`src/rtl/pipe_pkg.sv`:
```
// Shared pipeline definitions: IF/ID register layout, the NOP encoding and the
// fetch-stage FSM states.
package pipe_pkg;

   localparam int PIPE_XLEN = 32;

   localparam logic [PIPE_XLEN-1:0] NOP_INSTR = 32'h0000_0000;

   // IF/ID pipeline register contents
   typedef struct packed {
      logic                 valid;
      logic [PIPE_XLEN-1:0] pc;
      logic [PIPE_XLEN-1:0] pc_plus1;
      logic [PIPE_XLEN-1:0] instr;
   } ifid_t;

   typedef enum logic [0:0] {
      RUN  = 1'b0,
      HOLD = 1'b1
   } fetch_state_e;

   // Builds an IF/ID entry; pc_plus1 wraps modulo 2^PIPE_XLEN by construction
   function automatic ifid_t make_ifid(input logic                 v,
                                       input logic [PIPE_XLEN-1:0] pc,
                                       input logic [PIPE_XLEN-1:0] instr);
      ifid_t e;
      e.valid    = v;
      e.pc       = pc;
      e.pc_plus1 = pc + {{(PIPE_XLEN-1){1'b0}}, 1'b1};
      e.instr    = instr;
      return e;
   endfunction

endpackage

```
`src/rtl/fetch_skid_buf.sv`:
```
// One-entry skid buffer: captures the fetch that was in flight when a stall
// hit, holds it through the stall, and is emptied by a pop or a flush.
module fetch_skid_buf
   import pipe_pkg::*;
#(
   parameter int               XLEN = PIPE_XLEN,
   parameter logic [XLEN-1:0]  NOP  = NOP_INSTR
) (
   input  logic            clk,
   input  logic            rst,
   input  logic            i_cap,
   input  logic            i_clr,
   input  logic            i_pop,
   input  logic [XLEN-1:0] i_pc,
   input  logic [XLEN-1:0] i_instr,
   output logic            o_v,
   output logic [XLEN-1:0] o_pc,
   output logic [XLEN-1:0] o_instr
);

   logic            r_v;
   logic [XLEN-1:0] r_pc;
   logic [XLEN-1:0] r_instr;

   // Valid flag: clear/pop win over capture; a full entry is never overwritten
   always_ff @(posedge clk or posedge rst) begin
      if (rst) begin
         r_v <= 1'b0;
      end else if (i_clr || i_pop) begin
         r_v <= 1'b0;
      end else if (i_cap && !r_v) begin
         r_v <= 1'b1;
      end else begin
         r_v <= r_v;
      end
   end

   // Payload: loaded only when a capture actually fills an empty entry
   always_ff @(posedge clk or posedge rst) begin
      if (rst) begin
         r_pc    <= {XLEN{1'b0}};
         r_instr <= NOP;
      end else if (i_cap && !r_v && !i_clr && !i_pop) begin
         r_pc    <= i_pc;
         r_instr <= i_instr;
      end else begin
         r_pc    <= r_pc;
         r_instr <= r_instr;
      end
   end

   assign o_v     = r_v;
   assign o_pc    = r_pc;
   assign o_instr = r_instr;

endmodule

```
`src/rtl/fetch_stage.sv`:
```
// Instruction-fetch stage: drives the 1-cycle synchronous imem from the PC,
// tracks the outstanding read, and loads the IF/ID register. Stalls are
// absorbed by a one-entry skid buffer; flushes kill wrong-path fetches.
module fetch_stage
   import pipe_pkg::*;
#(
   parameter int               XLEN = PIPE_XLEN,
   parameter int               AW   = 10,
   parameter logic [XLEN-1:0]  NOP  = NOP_INSTR
) (
   input  logic            clk,
   input  logic            rst,
   input  logic [XLEN-1:0] i_pc,
   input  logic            i_stall,
   input  logic            i_flush,
   output logic            o_imem_req,
   output logic [AW-1:0]   o_imem_addr,
   input  logic [XLEN-1:0] i_imem_rdata,
   output logic            o_pc_hold,
   output logic            o_ifid_valid,
   output logic [XLEN-1:0] o_ifid_pc,
   output logic [XLEN-1:0] o_ifid_pc_plus1,
   output logic [XLEN-1:0] o_ifid_instr
);

   fetch_state_e    r_state;
   fetch_state_e    w_state_nxt;
   logic            r_inflight_v;
   logic [XLEN-1:0] r_inflight_pc;
   ifid_t           r_ifid;
   ifid_t           w_ifid_nxt;
   logic            w_req;
   logic            w_skid_cap;
   logic            w_skid_clr;
   logic            w_skid_pop;
   logic            w_skid_v;
   logic [XLEN-1:0] w_skid_pc;
   logic [XLEN-1:0] w_skid_instr;

   // A stalled or flushed cycle never issues a read; flush releases the PC so
   // it can load the branch target even if the hazard unit is stalling.
   assign w_req       = !i_stall && !i_flush;
   assign o_imem_req  = w_req;
   assign o_pc_hold   = i_stall && !i_flush;
   assign o_imem_addr = i_pc[AW-1:0];

   fetch_skid_buf #(
      .XLEN (XLEN),
      .NOP  (NOP)
   ) u_skid (
      .clk     (clk),
      .rst     (rst),
      .i_cap   (w_skid_cap),
      .i_clr   (w_skid_clr),
      .i_pop   (w_skid_pop),
      .i_pc    (r_inflight_pc),
      .i_instr (i_imem_rdata),
      .o_v     (w_skid_v),
      .o_pc    (w_skid_pc),
      .o_instr (w_skid_instr)
   );

   // In-flight tracker: remembers which PC the data arriving next cycle belongs to
   always_ff @(posedge clk or posedge rst) begin
      if (rst) begin
         r_inflight_v  <= 1'b0;
         r_inflight_pc <= {XLEN{1'b0}};
      end else begin
         r_inflight_v  <= w_req;
         r_inflight_pc <= i_pc;
      end
   end

   // FSM state register
   always_ff @(posedge clk or posedge rst) begin
      if (rst) begin
         r_state <= RUN;
      end else begin
         r_state <= w_state_nxt;
      end
   end

   // FSM next state: flush always returns to RUN, otherwise stall selects HOLD
   always_comb begin
      w_state_nxt = r_state;
      if (i_flush) begin
         w_state_nxt = RUN;
      end else begin
         case (r_state)
            RUN:     w_state_nxt = i_stall ? HOLD : RUN;
            HOLD:    w_state_nxt = i_stall ? HOLD : RUN;
            default: w_state_nxt = RUN;
         endcase
      end
   end

   // FSM outputs: next IF/ID contents and skid buffer control
   always_comb begin
      w_ifid_nxt = r_ifid;
      w_skid_cap = 1'b0;
      w_skid_clr = 1'b0;
      w_skid_pop = 1'b0;
      if (i_flush) begin
         w_ifid_nxt.valid = 1'b0;
         w_ifid_nxt.instr = NOP;
         w_skid_clr       = 1'b1;
      end else begin
         case (r_state)
            RUN: begin
               if (i_stall) begin
                  // Park the returning word; IF/ID stays frozen
                  w_skid_cap = r_inflight_v;
               end else begin
                  w_ifid_nxt = make_ifid(r_inflight_v, r_inflight_pc,
                                         r_inflight_v ? i_imem_rdata : NOP);
               end
            end
            HOLD: begin
               if (i_stall) begin
                  w_ifid_nxt = r_ifid;
               end else begin
                  // Drain the skid entry while the held PC's read goes out
                  w_ifid_nxt = make_ifid(w_skid_v, w_skid_pc,
                                         w_skid_v ? w_skid_instr : NOP);
                  w_skid_pop = 1'b1;
               end
            end
            default: begin
               w_ifid_nxt = r_ifid;
            end
         endcase
      end
   end

   // IF/ID pipeline register
   always_ff @(posedge clk or posedge rst) begin
      if (rst) begin
         r_ifid.valid    <= 1'b0;
         r_ifid.pc       <= {XLEN{1'b0}};
         r_ifid.pc_plus1 <= {{(XLEN-1){1'b0}}, 1'b1};
         r_ifid.instr    <= NOP;
      end else begin
         r_ifid <= w_ifid_nxt;
      end
   end

   assign o_ifid_valid    = r_ifid.valid;
   assign o_ifid_pc       = r_ifid.pc;
   assign o_ifid_pc_plus1 = r_ifid.pc_plus1;
   assign o_ifid_instr    = r_ifid.instr;

endmodule

```
`config.mk`:
```
export PLATFORM = ihp-sg13g2
export DESIGN_NAME = fetch_stage
export DESIGN_NICKNAME = d
export VERILOG_FILES = /design/src/rtl/pipe_pkg.sv /design/src/rtl/fetch_skid_buf.sv /design/src/rtl/fetch_stage.sv
export SDC_FILE = /design/constraint.sdc
export NUM_CORES = 1
export LEC_CHECK = 0
export ABC_AREA = 1
export BUFFER_PORTS_ARGS = -buffer_cell sg13g2_buf_4
export CORE_ASPECT_RATIO = 2
export CORE_MARGIN = 18
export CORE_UTILIZATION = 59
export DETAILED_ROUTE_END_ITERATION = 7
export MAX_ROUTING_LAYER = Metal4
export PLACE_DENSITY = 0.89
export SYNTH_ARGS = -nofsm -noshare
export SYNTH_HDL_FRONTEND = slang
export SYNTH_SLANG_ARGS = --single-unit
```
`constraint.sdc`:
```
create_clock -name clk -period 5.9 [get_ports clk]
set_clock_uncertainty 0.05 [all_clocks]
set_input_delay 0.295 -clock clk [delete_from_list [all_inputs] [get_ports clk]]
set_output_delay 0.295 -clock clk [all_outputs]
set_load 0.005 [all_outputs]
```
Word-level counts from Yosys, hierarchy flattened
Index checks and enable logic that the tools add are counted.
{"block": "word_totals", "input_bits": 68, "ff_bits": 196, "out_inout_bits": 109, "word_cells": 50}
{"block": "op_classes", "bitwise_logic": 2, "eq_ne": 4, "muxes": 18, "addsub": 2, "n_reduce_logical": 14}
{"op": "2-to-1 mux 97 bit", "n": 2}
{"op": "case mux 97 bit (2 select lines)", "n": 1}
{"op": "2-to-1 mux 32 bit", "n": 3}
{"op": "adder 32 x 1 -> 32 bit, second input constant", "n": 2}
{"op": "2-to-1 mux 1 bit", "n": 12}
{"op": "inequality test 3 bit, second input constant", "n": 2}
{"op": "logical AND 1 bit", "n": 5}
{"op": "zero test 1 bit", "n": 5}
{"op": "inequality test 2 bit, second input constant", "n": 2}
{"op": "AND reduction 3 bit", "n": 1}
{"op": "NOT 1 bit", "n": 2}
{"op": "AND reduction 2 bit", "n": 1}
{"op": "nonzero test 2 bit", "n": 1}
{"op": "logical OR 1 bit", "n": 1}

Longest topological paths before layout
Gate-level depths: netlist of run 1.
{"block": "logic_depth", "depth_word": 6, "depth_mapped": 19, "ltp_nobuf": 19}

Hierarchy
Synthesis of run 1 repeated with hierarchy kept, for this count alone.
{"block": "unflattened", "hier_cells": 884, "area_unflattened_um2": 16152.4}
{"mod": "fetch_stage", "area_each_um2": 10578.6, "seq_area_each_um2": 6417.5, "cells_each": 599, "n_inst": 1}
{"mod": "fetch_skid_buf", "area_each_um2": 5573.8, "seq_area_each_um2": 3184.3, "cells_each": 285, "n_inst": 1}

Least setup slack after synthesis of run 1
Ideal clock, no wire load.
{"block": "synth_timing", "path_kind": "reg-to-reg", "from": "reg r_state", "to": "reg r_ifid (netlist bit o_ifid_pc_plus1[31])", "path_buffers": 1, "arrival_time_ns": 2.552, "setup_time_ns": 0.125, "required_ns": 5.725, "path_stages_with_launch": 19, "path_slack_ns": 3.173, "cell_sequence": "dfrbpq_1 buf_8 nand2_2 nand2_2 nand2_2 nor3_2 nand4_1 nor3_2 nand4_1 nor3_2 nand4_1 nor3_2 nand4_1 nor3_2 nand3_1 nor3_2 nand2_1 nand2_1 nand3_1"}
{"block": "synth_via", "elab_chain_len": 3}
{"element": "start: declaration", "line_no": "fetch_stage.sv:26", "source": "fetch_state_e r_state;"}
{"element": "start signal: assignment", "line_no": "fetch_stage.sv:79", "source": "r_state <= w_state_nxt;"}
{"element": "NOT 1 bit", "line_no": "fetch_stage.sv:108", "source": "case (r_state)"}
{"element": "inequality test 2 bit (no line)"}
{"element": "AND reduction 3 bit (no line)"}
{"element": "end signal: assignment", "line_no": "fetch_stage.sv:143", "source": "r_ifid <= w_ifid_nxt;"}
{"element": "end: declaration", "line_no": "fetch_stage.sv:30", "source": "ifid_t r_ifid;"}
Several ways; a longest one is shown, not always the timed one.
A chain may end at the register's enable or synchronous reset.

Worst setup path after layout of run 1
{"block": "layout_timing", "from": "reg r_state", "to": "reg r_ifid (netlist bit o_ifid_pc_plus1[30])"}
Same word-level chain as after synthesis.

==> results of run 1 <==
-- metrics by stage --
step	power, mW	setup WS (ps)	cells
2_1_floorplan	2.250	2023	737
3_3_place_gp	2.393	2556	949
3_5_place_dp	2.410	2324	949
4_1_cts	3.630	2257	1034
5_1_grt	3.734	1857	1034
6_report	3.628	2198	1034
-- power by group through the flow --
| stage | clock [mW] | sequential [mW] | combinational (mW) |
|---|---|---|---|
| 6_report | 1.21 | 2.09 | 0.335 |
| 5_1_grt | 1.27 | 2.10 | 0.363 |
| 4_1_cts | 1.21 | 2.09 | 0.333 |
| 3_5_place_dp | 0 | 2.09 | 0.316 |
| 3_3_place_gp | 0 | 2.09 | 0.303 |
| 2_1_floorplan | 0 | 2.09 | 0.156 |
-- worst paths after layout --
path	startpoint	endpoint	slack, ps	cells past startpoint
worst max register to register	r_state	o_ifid_pc_plus1[30]	2200	18
max in group asynchronous	rst	r_inflight_pc[26]	4000	9
worst max-delay path	r_state	o_ifid_pc_plus1[30]	2200	18
worst min-delay path	i_imem_rdata[3]	u_skid.o_instr[3]	70	2
min in group asynchronous	rst	o_ifid_pc_plus1[4]	240	2
worst min register to register	o_ifid_instr[24]	o_ifid_instr[24]	240	2
-- worst reg2reg max path: stages, from the launching register on --
cell and delay [ps]:
dfrbpq_1 260, buf_1 180, buf_1 190, nand2b_1 80
nand2_2 100, nor3_2 180, nand4_1 290, nor3_2 190
nand4_1 290, nor3_2 210, nand4_1 300, nor3_2 190
nand4_1 280, nor3_2 190, nand3_1 260, nor2_2 150
nand2_2 80, nand3_1 50, nand3_1 80
-- state kept, by name (all words and copies together), names as in the netlist --
| signal | flops |
|---|---|
| o_ifid_pc_plus1 | 32 |
| o_ifid_instr | 32 |
| r_state | 1 |
| u_skid.o_v | 1 |
| u_skid.o_pc | 32 |
| o_ifid_valid | 1 |
| u_skid.o_instr | 32 |
| r_inflight_pc | 32 |
| r_inflight_v | 1 |
| o_ifid_pc | 32 |
-- cell families after synthesis --
group,Yosys count
multiplexers,61
flip-flops,196
AND/OR/NAND/NOR,185
AO/OA/AOI/OAI,171
buffers and inverters,110
XOR/XNOR,14
-- cells in the mapped netlist, types with 3 or more instances --
master    count  area share (%)
dfrbpq_1    196              65
nor3_2        6            0.66
nand2_2       8            0.59
nand2_1      79             3.9
nor2b_1       3            0.18
nand4_1       4            0.29
xnor2_1      14             1.4
a22oi_1      32             2.3
nand3_1      18             1.1
mux2_1       61             7.5
o21ai_1      77             4.7
nand2b_1     15            0.92
inv_1        57             2.1
buf_1        50             2.5
a21oi_1      60             3.7
nor2_1       50             2.5
-- area by class of cell --
type / instances / area, µm²
Timing Repair Buffer: 296 / 3716
Clock buffer: 49 / 1504
Sequential cell: 196 / 9602
Inverter: 58 / 321.1
Clock inverter: 4 / 21.77
Multi-Input combinational cell: 431 / 4442
Fill cell: 818 / 4808
-- metal layers --
layer	track usage, %	up-vias	wire (µm)
Metal1	-	3230	-
Metal2	30.61	3088	17680
Metal5	-	-	0
Metal4	0.1051	0	1035
Metal3	15.22	198	12530
-- timing repair --
action                    in CTS  in global routing
hold buffers                  32                  0
hold endpoints to repair      32                  0
setup buffers                  0                  0
==> results.ini, run 1 <==
[status]
status=finished, violations left
violations=fanout limit

[yosys]
ys_seq_elements=196
avgSynthCellArea_um2=20.05
syn-num-nets=805
synth_comb_area_leader=compound AO/OA/AOI/OAI gates
ys_warn_count=1
synth-simple-area-share_pct=10.26
yosysSeqAreaShare_pct=64.99
synth_mux_area_share_pct=7.492
synth_compound_area_share_pct=10.93
syn_area_um2=14770
yosysUniqueCellTypes=21
synth_cells=737
synthFlopType=dfrbpq_1
synth_xor_area_share_pct=1.376

[routing]
vias=6516
wl_per_cell_um=30.22
routed_wl_mm=31.24
viasPerCell=6.302
final_antenna_net_count=0
drc_errors=0
drt_iter0_markers=346
dr.pass1.iters=5

[pwr]
p_int_mw=3.009
ir_drop_mv=2.153
switching_share_pct=17.05
p_sw_uw=618.7
seqPwrFrac_pct=57.5
p_clk_share_pct=33.3
power_frac_comb_pct=9.2
p_leak_nw=497.0
power_density_nw_per_um2=185.0

[die]
die_h_um=259.8
core-area_um2=24410
nWellTaps=0
initial_utilization_pct=60.52
dieArea_um2=38420
rows=58
ios=177
die_x_um=147.9

[placement]
dpl_cell_area_um2=17560
port_buffers=176
gp_congestion=0.6873
dp_hpwl_mm=22.58

[sta]
slew-limit-headroom_pct=84.83
worst_pin_slew_ps=380.2
fmax_mhz=270.1
tns_ps=0
setup_viol=0
drv_fanout=1
drv_slew=0
fin_crit_ps=3702
fin_crit_sh_pct=62.75
whs_ps=69.28
finalHoldViolCount=0
rsz0062_at_grt=no

[clocking]
cts_sinks=196
cts-resized-gates=0
clk_pin_slew_ps=30
clock_latency_ps=370
h-tree-depth=5
ctsLongestPathBuffers=3
cts_made_buffers=49
cts_tree=built
cts-root-buf=buf_8

[setup_path]
critical_path_class=reg -> reg
path_max_fanout=8
endpoint_kind=flip-flop
crit_buf_inv=2
crit_top_cell=nor3_2
cp_top_family=simple AND/OR/NAND/NOR gates
worstPathRequired_ps=6090
max_stage_delay_ps=300
path_cells=buf_1 -> buf_1 -> nand2b_1 -> nand2_2 -> nor3_2 -> nand4_1 -> nor3_2 -> nand4_1 -> nor3_2 -> nand4_1 -> nor3_2 -> nand4_1 -> nor3_2 -> nand3_1 -> nor2_2 -> nand2_2 -> nand3_1 -> nand3_1
arrival_ps=3890
crit_slowest_cell=nand4_1
worst_setup_path_start_kind=flip-flop

[min_path]
hp-class=in -> reg

[layout]
antenna-diode-count=0
final_area_um2=19610
final_nets=1100
final_cell_mix=dfrbpq_1 (196), buf_4 (176), buf_1 (88), nand2_1 (79), o21ai_1 (77)
drive_gt1_share_pct=23.31
final_common_cell=dfrbpq_1
final_core_util_pct=80.31
areaGrowthSynthToFinish_pct=32.70

[run]
drv_cap=0

[grt]
gr-total-overflow=0
grt_max_degree=17
grt_usage_pct=15.31
grt_pass1_vias=6507
antenna_found_initial=0
grt_pass1_wl_mm=48.15

(Power assumes the default switching activity.)
==> inputs of run 2 (changes only) <==
- ABC_AREA: 1 -> 0
- CORE_UTILIZATION: 59 -> 55
- PLACE_DENSITY: 0.89 -> 0.83
- clock period: 5.9 -> 3.7 ns (I/O delays scaled with it)
==> results.ini, run 2 <==
[yosys]
synth_cells=732  ; was 737
ys_warn_count=1  ; unchanged
yosysUniqueCellTypes=28  ; was 21
avgSynthCellArea_um2=21.37  ; was 20.05 µm²
synth_xor_area_share_pct=2.598  ; was 1.376%
synth-simple-area-share_pct=12.60  ; was 10.26%
synth_mux_area_share_pct=11.60  ; was 7.492%
synthFlopType=dfrbpq_1  ; unchanged
synth_common_cells=dfrbpq_1 (196), mux2_1 (100), nand2_1 (58)  ; was dfrbpq_1 (196), nand2_1 (79), o21ai_1 (77)
synth.most_common_cell=dfrbpq_1  ; unchanged
syn-num-nets=800  ; was 805
synth.top_cell.area_share_pct=61.39  ; was 64.99%
synth_comb_area_leader=simple AND/OR/NAND/NOR gates  ; was compound AO/OA/AOI/OAI gates
synth.area.top_cells=dfrbpq_1 (61%), mux2_1 (12%), o21ai_1 (3.1%), a221oi_1 (3.1%), nand2_1 (2.7%)  ; was dfrbpq_1 (65%), mux2_1 (7.5%), o21ai_1 (4.7%), nand2_1 (3.9%), a21oi_1 (3.7%)
ys_seq_elements=196  ; unchanged
synth_top_area_cell=dfrbpq_1  ; unchanged
yosysSeqAreaShare_pct=61.39  ; was 64.99%
syn_area_um2=15640  ; was 14770 µm²
synth_compound_area_share_pct=7.620  ; was 10.93%

[die]
nWellTaps=0  ; unchanged
initial_utilization_pct=56.29  ; was 60.52%
ios=177  ; unchanged
dieArea_um2=42610  ; was 38420 µm²
die_h_um=274.5  ; was 259.8 µm
core-area_um2=27790  ; was 24410 µm²
rows=62  ; was 58
die_x_um=155.2  ; was 147.9 µm

[sta]
tns_ps=0  ; unchanged
setup_ws_ps=1546  ; was 2198 ps
worst_pin_slew_ps=492.6  ; was 380.2 ps
finalHoldViolCount=0  ; unchanged
drv_slew=0  ; unchanged
fin_crit_sh_pct=58.21  ; was 62.75%
drv_fanout=1  ; unchanged
slew-limit-headroom_pct=80.35  ; was 84.83%
fmax_mhz=464.3  ; was 270.1 MHz
setup_viol=0  ; unchanged
fin_crit_ps=2154  ; was 3702 ps
rsz0062_at_grt=no  ; unchanged

[clocking]
clk_pin_slew_ps=30  ; about the same
cts-resized-gates=0  ; unchanged
cts_sinks=196  ; unchanged
cts-root-buf=buf_8  ; unchanged
cts_setup_buffers=0  ; unchanged
cts_tree=built  ; unchanged
ctsLongestPathBuffers=3  ; unchanged
cts_made_buffers=49  ; unchanged
clock_latency_ps=370  ; about the same
h-tree-depth=5  ; unchanged

[layout]
final_cell_mix=dfrbpq_1 (196), buf_4 (176), mux2_1 (100), buf_1 (93), dlygate4sd3_1 (67)  ; was dfrbpq_1 (196), buf_4 (176), buf_1 (88), nand2_1 (79), o21ai_1 (77)
final_common_cell=dfrbpq_1  ; unchanged
antenna-diode-count=0  ; unchanged
areaGrowthSynthToFinish_pct=33.65  ; was 32.70%
final_core_util_pct=75.24  ; was 80.31%
nFillCells=1037  ; was 818
finalNonFillerCells=1058  ; was 1034
final_nets=1124  ; was 1100
drive_gt1_share_pct=21.46  ; was 23.31%

[placement]
dp.cells=938  ; was 949
port_buffers=176  ; unchanged
gp_congestion=0.7068  ; was 0.6873
dp_hpwl_mm=23.15  ; was 22.58 mm
pre_cts_ws_ps=1596  ; was 2324 ps

[status]
violations=fanout limit  ; unchanged
status=finished, violations left  ; unchanged

[routing]
wl_per_cell_um=30.90  ; was 30.22 µm
viasPerCell=6.380  ; was 6.302
route.metal3.wl_mm=13.78  ; was 12.53 mm
drc_errors=0  ; unchanged
dr.pass1.iters=4  ; was 5
drt_iter0_markers=485  ; was 346
final_antenna_net_count=0  ; unchanged
vias=6750  ; was 6516
wl_metal2_mm=17.68  ; about the same
routed_wl_mm=32.69  ; was 31.24 mm
wl_metal4_mm=1.225  ; was 1.035 mm

[setup_path]
r2r_cells=10  ; was 18
reg2reg_to=o_ifid_pc_plus1[25]  ; was o_ifid_pc_plus1[30]
worst_setup_path_start_kind=flip-flop  ; unchanged
r2r_start=r_state  ; unchanged
startpoint=r_state  ; unchanged
worstPathRequired_ps=3890  ; was 6090 ps
path_max_fanout=8  ; unchanged
critical_path_class=reg -> reg  ; unchanged
reg2reg_slack_ps=1550  ; was 2200 ps
endpoint_kind=flip-flop  ; unchanged
crit_path_end=o_ifid_pc_plus1[25]  ; was o_ifid_pc_plus1[30]
arrival_ps=2350  ; was 3890 ps

[grt]
antenna_found_initial=0  ; unchanged
grt_max_degree=17  ; unchanged
grt_pass1_vias=7066  ; was 6507
gr-total-overflow=0  ; unchanged
grt_pass1_wl_mm=50.46  ; was 48.15 mm
grt_usage_pct=14.27  ; was 15.31%

[pwr]
power_frac_comb_pct=10.4  ; was 9.2%
p_leak_nw=639.8  ; was 497.0 nW
ir_drop_mv=2.985  ; was 2.153 mV
switching_share_pct=17.31  ; was 17.05%
p_sw_mw=1.030  ; was 618.7 µW
power_density_nw_per_um2=284.7  ; was 185.0 nW/µm²
seqPwrFrac_pct=57.2  ; was 57.5%
p_int_mw=4.920  ; was 3.009 mW
p_clk_share_pct=32.4  ; was 33.3%

[run]
drv_cap=0  ; unchanged

[min_path]
hp-class=in -> async  ; was in -> reg

[run 2: cell types whose count changed in the layout (fill, tap and decap cells not counted), moves of 11 or more]
cell           delta
inv_1            -47
and2_1           +14
dlygate4sd3_1    +35
nor2b_1          +43
a21oi_1          -42
nand2_1          -21
a221oi_1         +33
o21ai_1          -23
nor2_1           -39
xor2_1           +11
a22oi_1          -30
nor3_1           +41
mux2_1           +39
nand2b_1         -12
[run 2: critical path, cell delays in order, from the launching register on]
cell and delay, ps:
dfrbpq_1 230, buf_2 130, buf_1 160, buf_1 200
nand3_1 140, or2_1 140, a221oi_1 380, buf_1 240
nand3_1 130, xor2_1 140, o21ai_1 90
[run 2: cells by family after synthesis]
logic type	Yosys count
AND/OR/NAND/NOR	223
AO/OA/AOI/OAI	110
buffers and inverters	75
XOR/XNOR	28
multiplexers	100
flip-flops	196
[run 2: what timing repair did]
item | in CTS | in global routing
setup endpoints to repair | 0 | 0
endpoints found under the hold margin | 94 | 0
hold buffers | 67 | 0
[run 2: power by group through the flow]
stage | Clock (mW) | Combinational (mW) | Sequential, mW
2_1_floorplan | 0 | 0.299 | 3.38
3_3_place_gp | 0 | 0.555 | 3.41
5_1_grt | 2.03 | 0.674 | 3.43
3_5_place_dp | 0 | 0.570 | 3.42
4_1_cts | 1.94 | 0.619 | 3.40
6_report | 1.93 | 0.622 | 3.40
[run 2: worst min-delay path by stage]
stage | from | end | slack [ps] | depth (start not counted)
after floorplan | i_pc[0] | r_inflight_pc[0] | 170 | 0
after global placement | o_ifid_pc[12] | o_ifid_pc[12] | 230 | 2
after detailed placement | i_pc[19] | r_inflight_pc[19] | 230 | 1
after CTS | rst | o_ifid_instr[10] | 50 | 2
after global routing | rst | o_ifid_instr[10] | 60 | 2
final | rst | o_ifid_instr[10] | 70 | 2
[run 2: area by class of cell]
class                           count  area [µm²]  area share (%)
Clock inverter                      4       21.77          0.1041
Timing Repair Buffer              337        4333           20.73
Clock buffer                       49        1504           7.195
Inverter                           11       61.69          0.2951
Sequential cell                   196        9602           45.93
Multi-Input combinational cell    461        5383           25.75
[run 2: metal layers]
metal	share of wire (%)	up-vias	track usage (%)
Metal1	-	3387	-
Metal2	54	3199	26.60
Metal3	42	164	15.24
Metal4	3.7	0	0.7090
Metal5	0	-	-
[run 2: through the flow]
stage          hold slack [ps]  total power [mW]  cell area [µm²]
5_1_grt                  55.40             6.128            20910
3_5_place_dp             226.8             3.985            18290
3_3_place_gp             226.5             3.965            18290
2_1_floorplan            167.2             3.680            15640
4_1_cts                  50.39             5.954            20910
6_report                 65.71             5.952            20910
==> inputs of run 3 (changes only) <==
- CORE_UTILIZATION: 55 -> 50
- PLACE_DENSITY: 0.83 -> 0.79
- clock period: 3.7 -> 1.85 ns (I/O delays scaled with it)
==> results.ini, run 3 (same netlist as run 2, synthesis figures left out) <==
[clocking]
h-tree-depth=5  ; unchanged
clk_pin_slew_ps=30  ; about the same
cts_tree=built  ; unchanged
clock_latency_ps=370  ; about the same
cts_made_buffers=49  ; unchanged
cts-root-buf=buf_8  ; unchanged
cts_sinks=196  ; unchanged
ctsLongestPathBuffers=3  ; unchanged

[layout]
register_area_um2=9602  ; unchanged
final_area_um2=21150  ; was 20910 µm²
nFillCells=1288  ; was 1037
drive_gt1_share_pct=22.48  ; was 21.46%
final_core_util_pct=68.97  ; was 75.24%
final_cell_mix=dfrbpq_1 (196), buf_4 (176), mux2_1 (100), buf_1 (100), dlygate4sd3_1 (67)  ; was dfrbpq_1 (196), buf_4 (176), mux2_1 (100), buf_1 (93), dlygate4sd3_1 (67)
antenna-diode-count=0  ; unchanged
areaGrowthSynthToFinish_pct=35.20  ; was 33.65%
final_nets=1147  ; was 1124
final_common_cell=dfrbpq_1  ; unchanged
multiInputGateArea_um2=5383  ; unchanged

[sta]
fmax_mhz=591.3  ; was 464.3 MHz
setup_viol=0  ; unchanged
drv_slew=0  ; unchanged
tns_ps=0  ; unchanged
fin_crit_ps=1691  ; was 2154 ps
setup_ws_ps=158.9  ; was 1546 ps
rsz0062_at_grt=no  ; unchanged
drv_fanout=1  ; unchanged
finalHoldViolCount=0  ; unchanged
worst_pin_slew_ps=339.2  ; was 492.6 ps
slew-limit-headroom_pct=86.47  ; was 80.35%
fin_crit_sh_pct=91.41  ; was 58.21%

[setup_path]
endpoint_kind=flip-flop  ; unchanged
arrival_ps=1890  ; was 2350 ps
worstPathRequired_ps=2050  ; was 3890 ps
max_stage_delay_ps=290  ; was 380 ps
crit_top_cell=buf_2  ; was buf_1
worst_setup_path_start_kind=flip-flop  ; unchanged
path_max_fanout=8  ; unchanged
critical_path_class=reg -> reg  ; unchanged
crit_slowest_cell=nor2b_1  ; was a221oi_1
path_cells=buf_2 -> nor2b_1 -> nand2_1 -> nor2_1 -> buf_2 -> buf_1 -> mux2_1  ; was buf_2 -> buf_1 -> buf_1 -> nand3_1 -> or2_1 -> a221oi_1 -> buf_1 -> nand3_1 -> xor2_1 -> o21ai_1

[routing]
vias=6637  ; was 6750
dr.pass1.iters=4  ; unchanged
routed_wl_mm=30.77  ; was 32.69 mm
viasPerCell=6.140  ; was 6.380
final_antenna_net_count=0  ; unchanged
wl_per_cell_um=28.46  ; was 30.90 µm
drc_errors=0  ; unchanged
drt_iter0_markers=389  ; was 485

[die]
die_x_um=161.1  ; was 155.2 µm
nWellTaps=0  ; unchanged
initial_utilization_pct=51.01  ; was 56.29%
dieArea_um2=46090  ; was 42610 µm²
die_h_um=286.1  ; was 274.5 µm
rows=65  ; was 62
ios=177  ; unchanged
core-area_um2=30660  ; was 27790 µm²

[pwr]
p_sw_mw=1.986  ; was 1.030 mW
p_clk_share_pct=32.3  ; was 32.4%
power.total_mw=11.84  ; was 5.952 mW
power_density_nw_per_um2=559.9  ; was 284.7 nW/µm²
p_leak_nw=798.1  ; was 639.8 nW
p_int_mw=9.854  ; was 4.920 mW
switching_share_pct=16.77  ; was 17.31%
ir_drop_mv=13.31  ; was 2.985 mV
power_frac_comb_pct=10.5  ; was 10.4%
seqPwrFrac_pct=57.3  ; was 57.2%

[grt]
grt_max_degree=17  ; unchanged
grt_pass1_vias=7029  ; was 7066
grt_usage_pct=12.75  ; was 14.27%
gr-total-overflow=0  ; unchanged
grt_pass1_wl_mm=48.66  ; was 50.46 mm
antenna_found_initial=0  ; unchanged

[status]
violations=fanout limit  ; unchanged
status=finished, violations left  ; unchanged

[run]
drv_cap=0  ; unchanged

[min_path]
hp-class=in -> async  ; unchanged

[placement]
dpl_cell_area_um2=18510  ; was 18290 µm²
gp_congestion=0.6589  ; was 0.7068
dp_hpwl_mm=22.90  ; was 23.15 mm
port_buffers=176  ; unchanged
pre_cts_ws_ps=108.1  ; was 1596 ps

-- run 3: path summary, 6_finish.rpt --
check / from / endpoint / slack, ps / depth (start not counted)
worst max-delay path: r_state / u_skid.o_instr[29] / 160 / 7
worst min-delay path: rst / u_skid.o_instr[20] / 70 / 3
worst max register to register: r_state / u_skid.o_instr[29] / 160 / 7
worst min register to register: o_ifid_pc[17] / o_ifid_pc[17] / 230 / 2
max in group asynchronous: rst / o_ifid_pc_plus1[0] / 1220 / 5
min in group clk: i_pc[29] / r_inflight_pc[29] / 140 / 2
-- run 3: power groups by stage --
stage	Sequential, mW	Clock [mW]	Combinational [mW]
after global routing	6.84	4.07	1.35
after global placement	6.81	0	1.12
final	6.78	3.82	1.24
after CTS	6.78	3.88	1.24
after floorplan	6.74	0	0.597
after detailed placement	6.82	0	1.15
-- run 3: final cells by class --
type                       count  area share, %
sequential                   196          45.40
inverter                      11         0.3089
multi-input combinational    461          25.45
clock inverter                 4         0.1030
clock buffer                  49          7.112
timing repair buffer         360          21.62
-- run 3: metrics by stage --
step	instances	hold slack [ps]
final	1081	71.86
after global routing	1081	49.79
after CTS	1079	53.81
after detailed placement	959	134.6
after global placement	959	135.0
after floorplan	732	74.73
-- run 3: what timing repair did --
item	4_1_cts	5_1_grt
hold endpoints to repair	98	0
hold buffers	67	0
setup endpoints to repair	0	7
gates resized for setup	0	0
setup buffers	0	2
-- run 3: per-layer routing --
metal   part of all wire [%]  wire (µm)  global-route usage [%]
Metal5                     0          0                       -
Metal4                   3.3       1003                  0.2752
Metal3                    43      13370                   13.76
Metal2                    53      16400                   23.90
-- run 3: critical path: cells and delay by family (launching register included) --
family        cells  cell delay, ps
flops             1             230
mux               1             230
simple gates      3             500
buf+inv           3             560
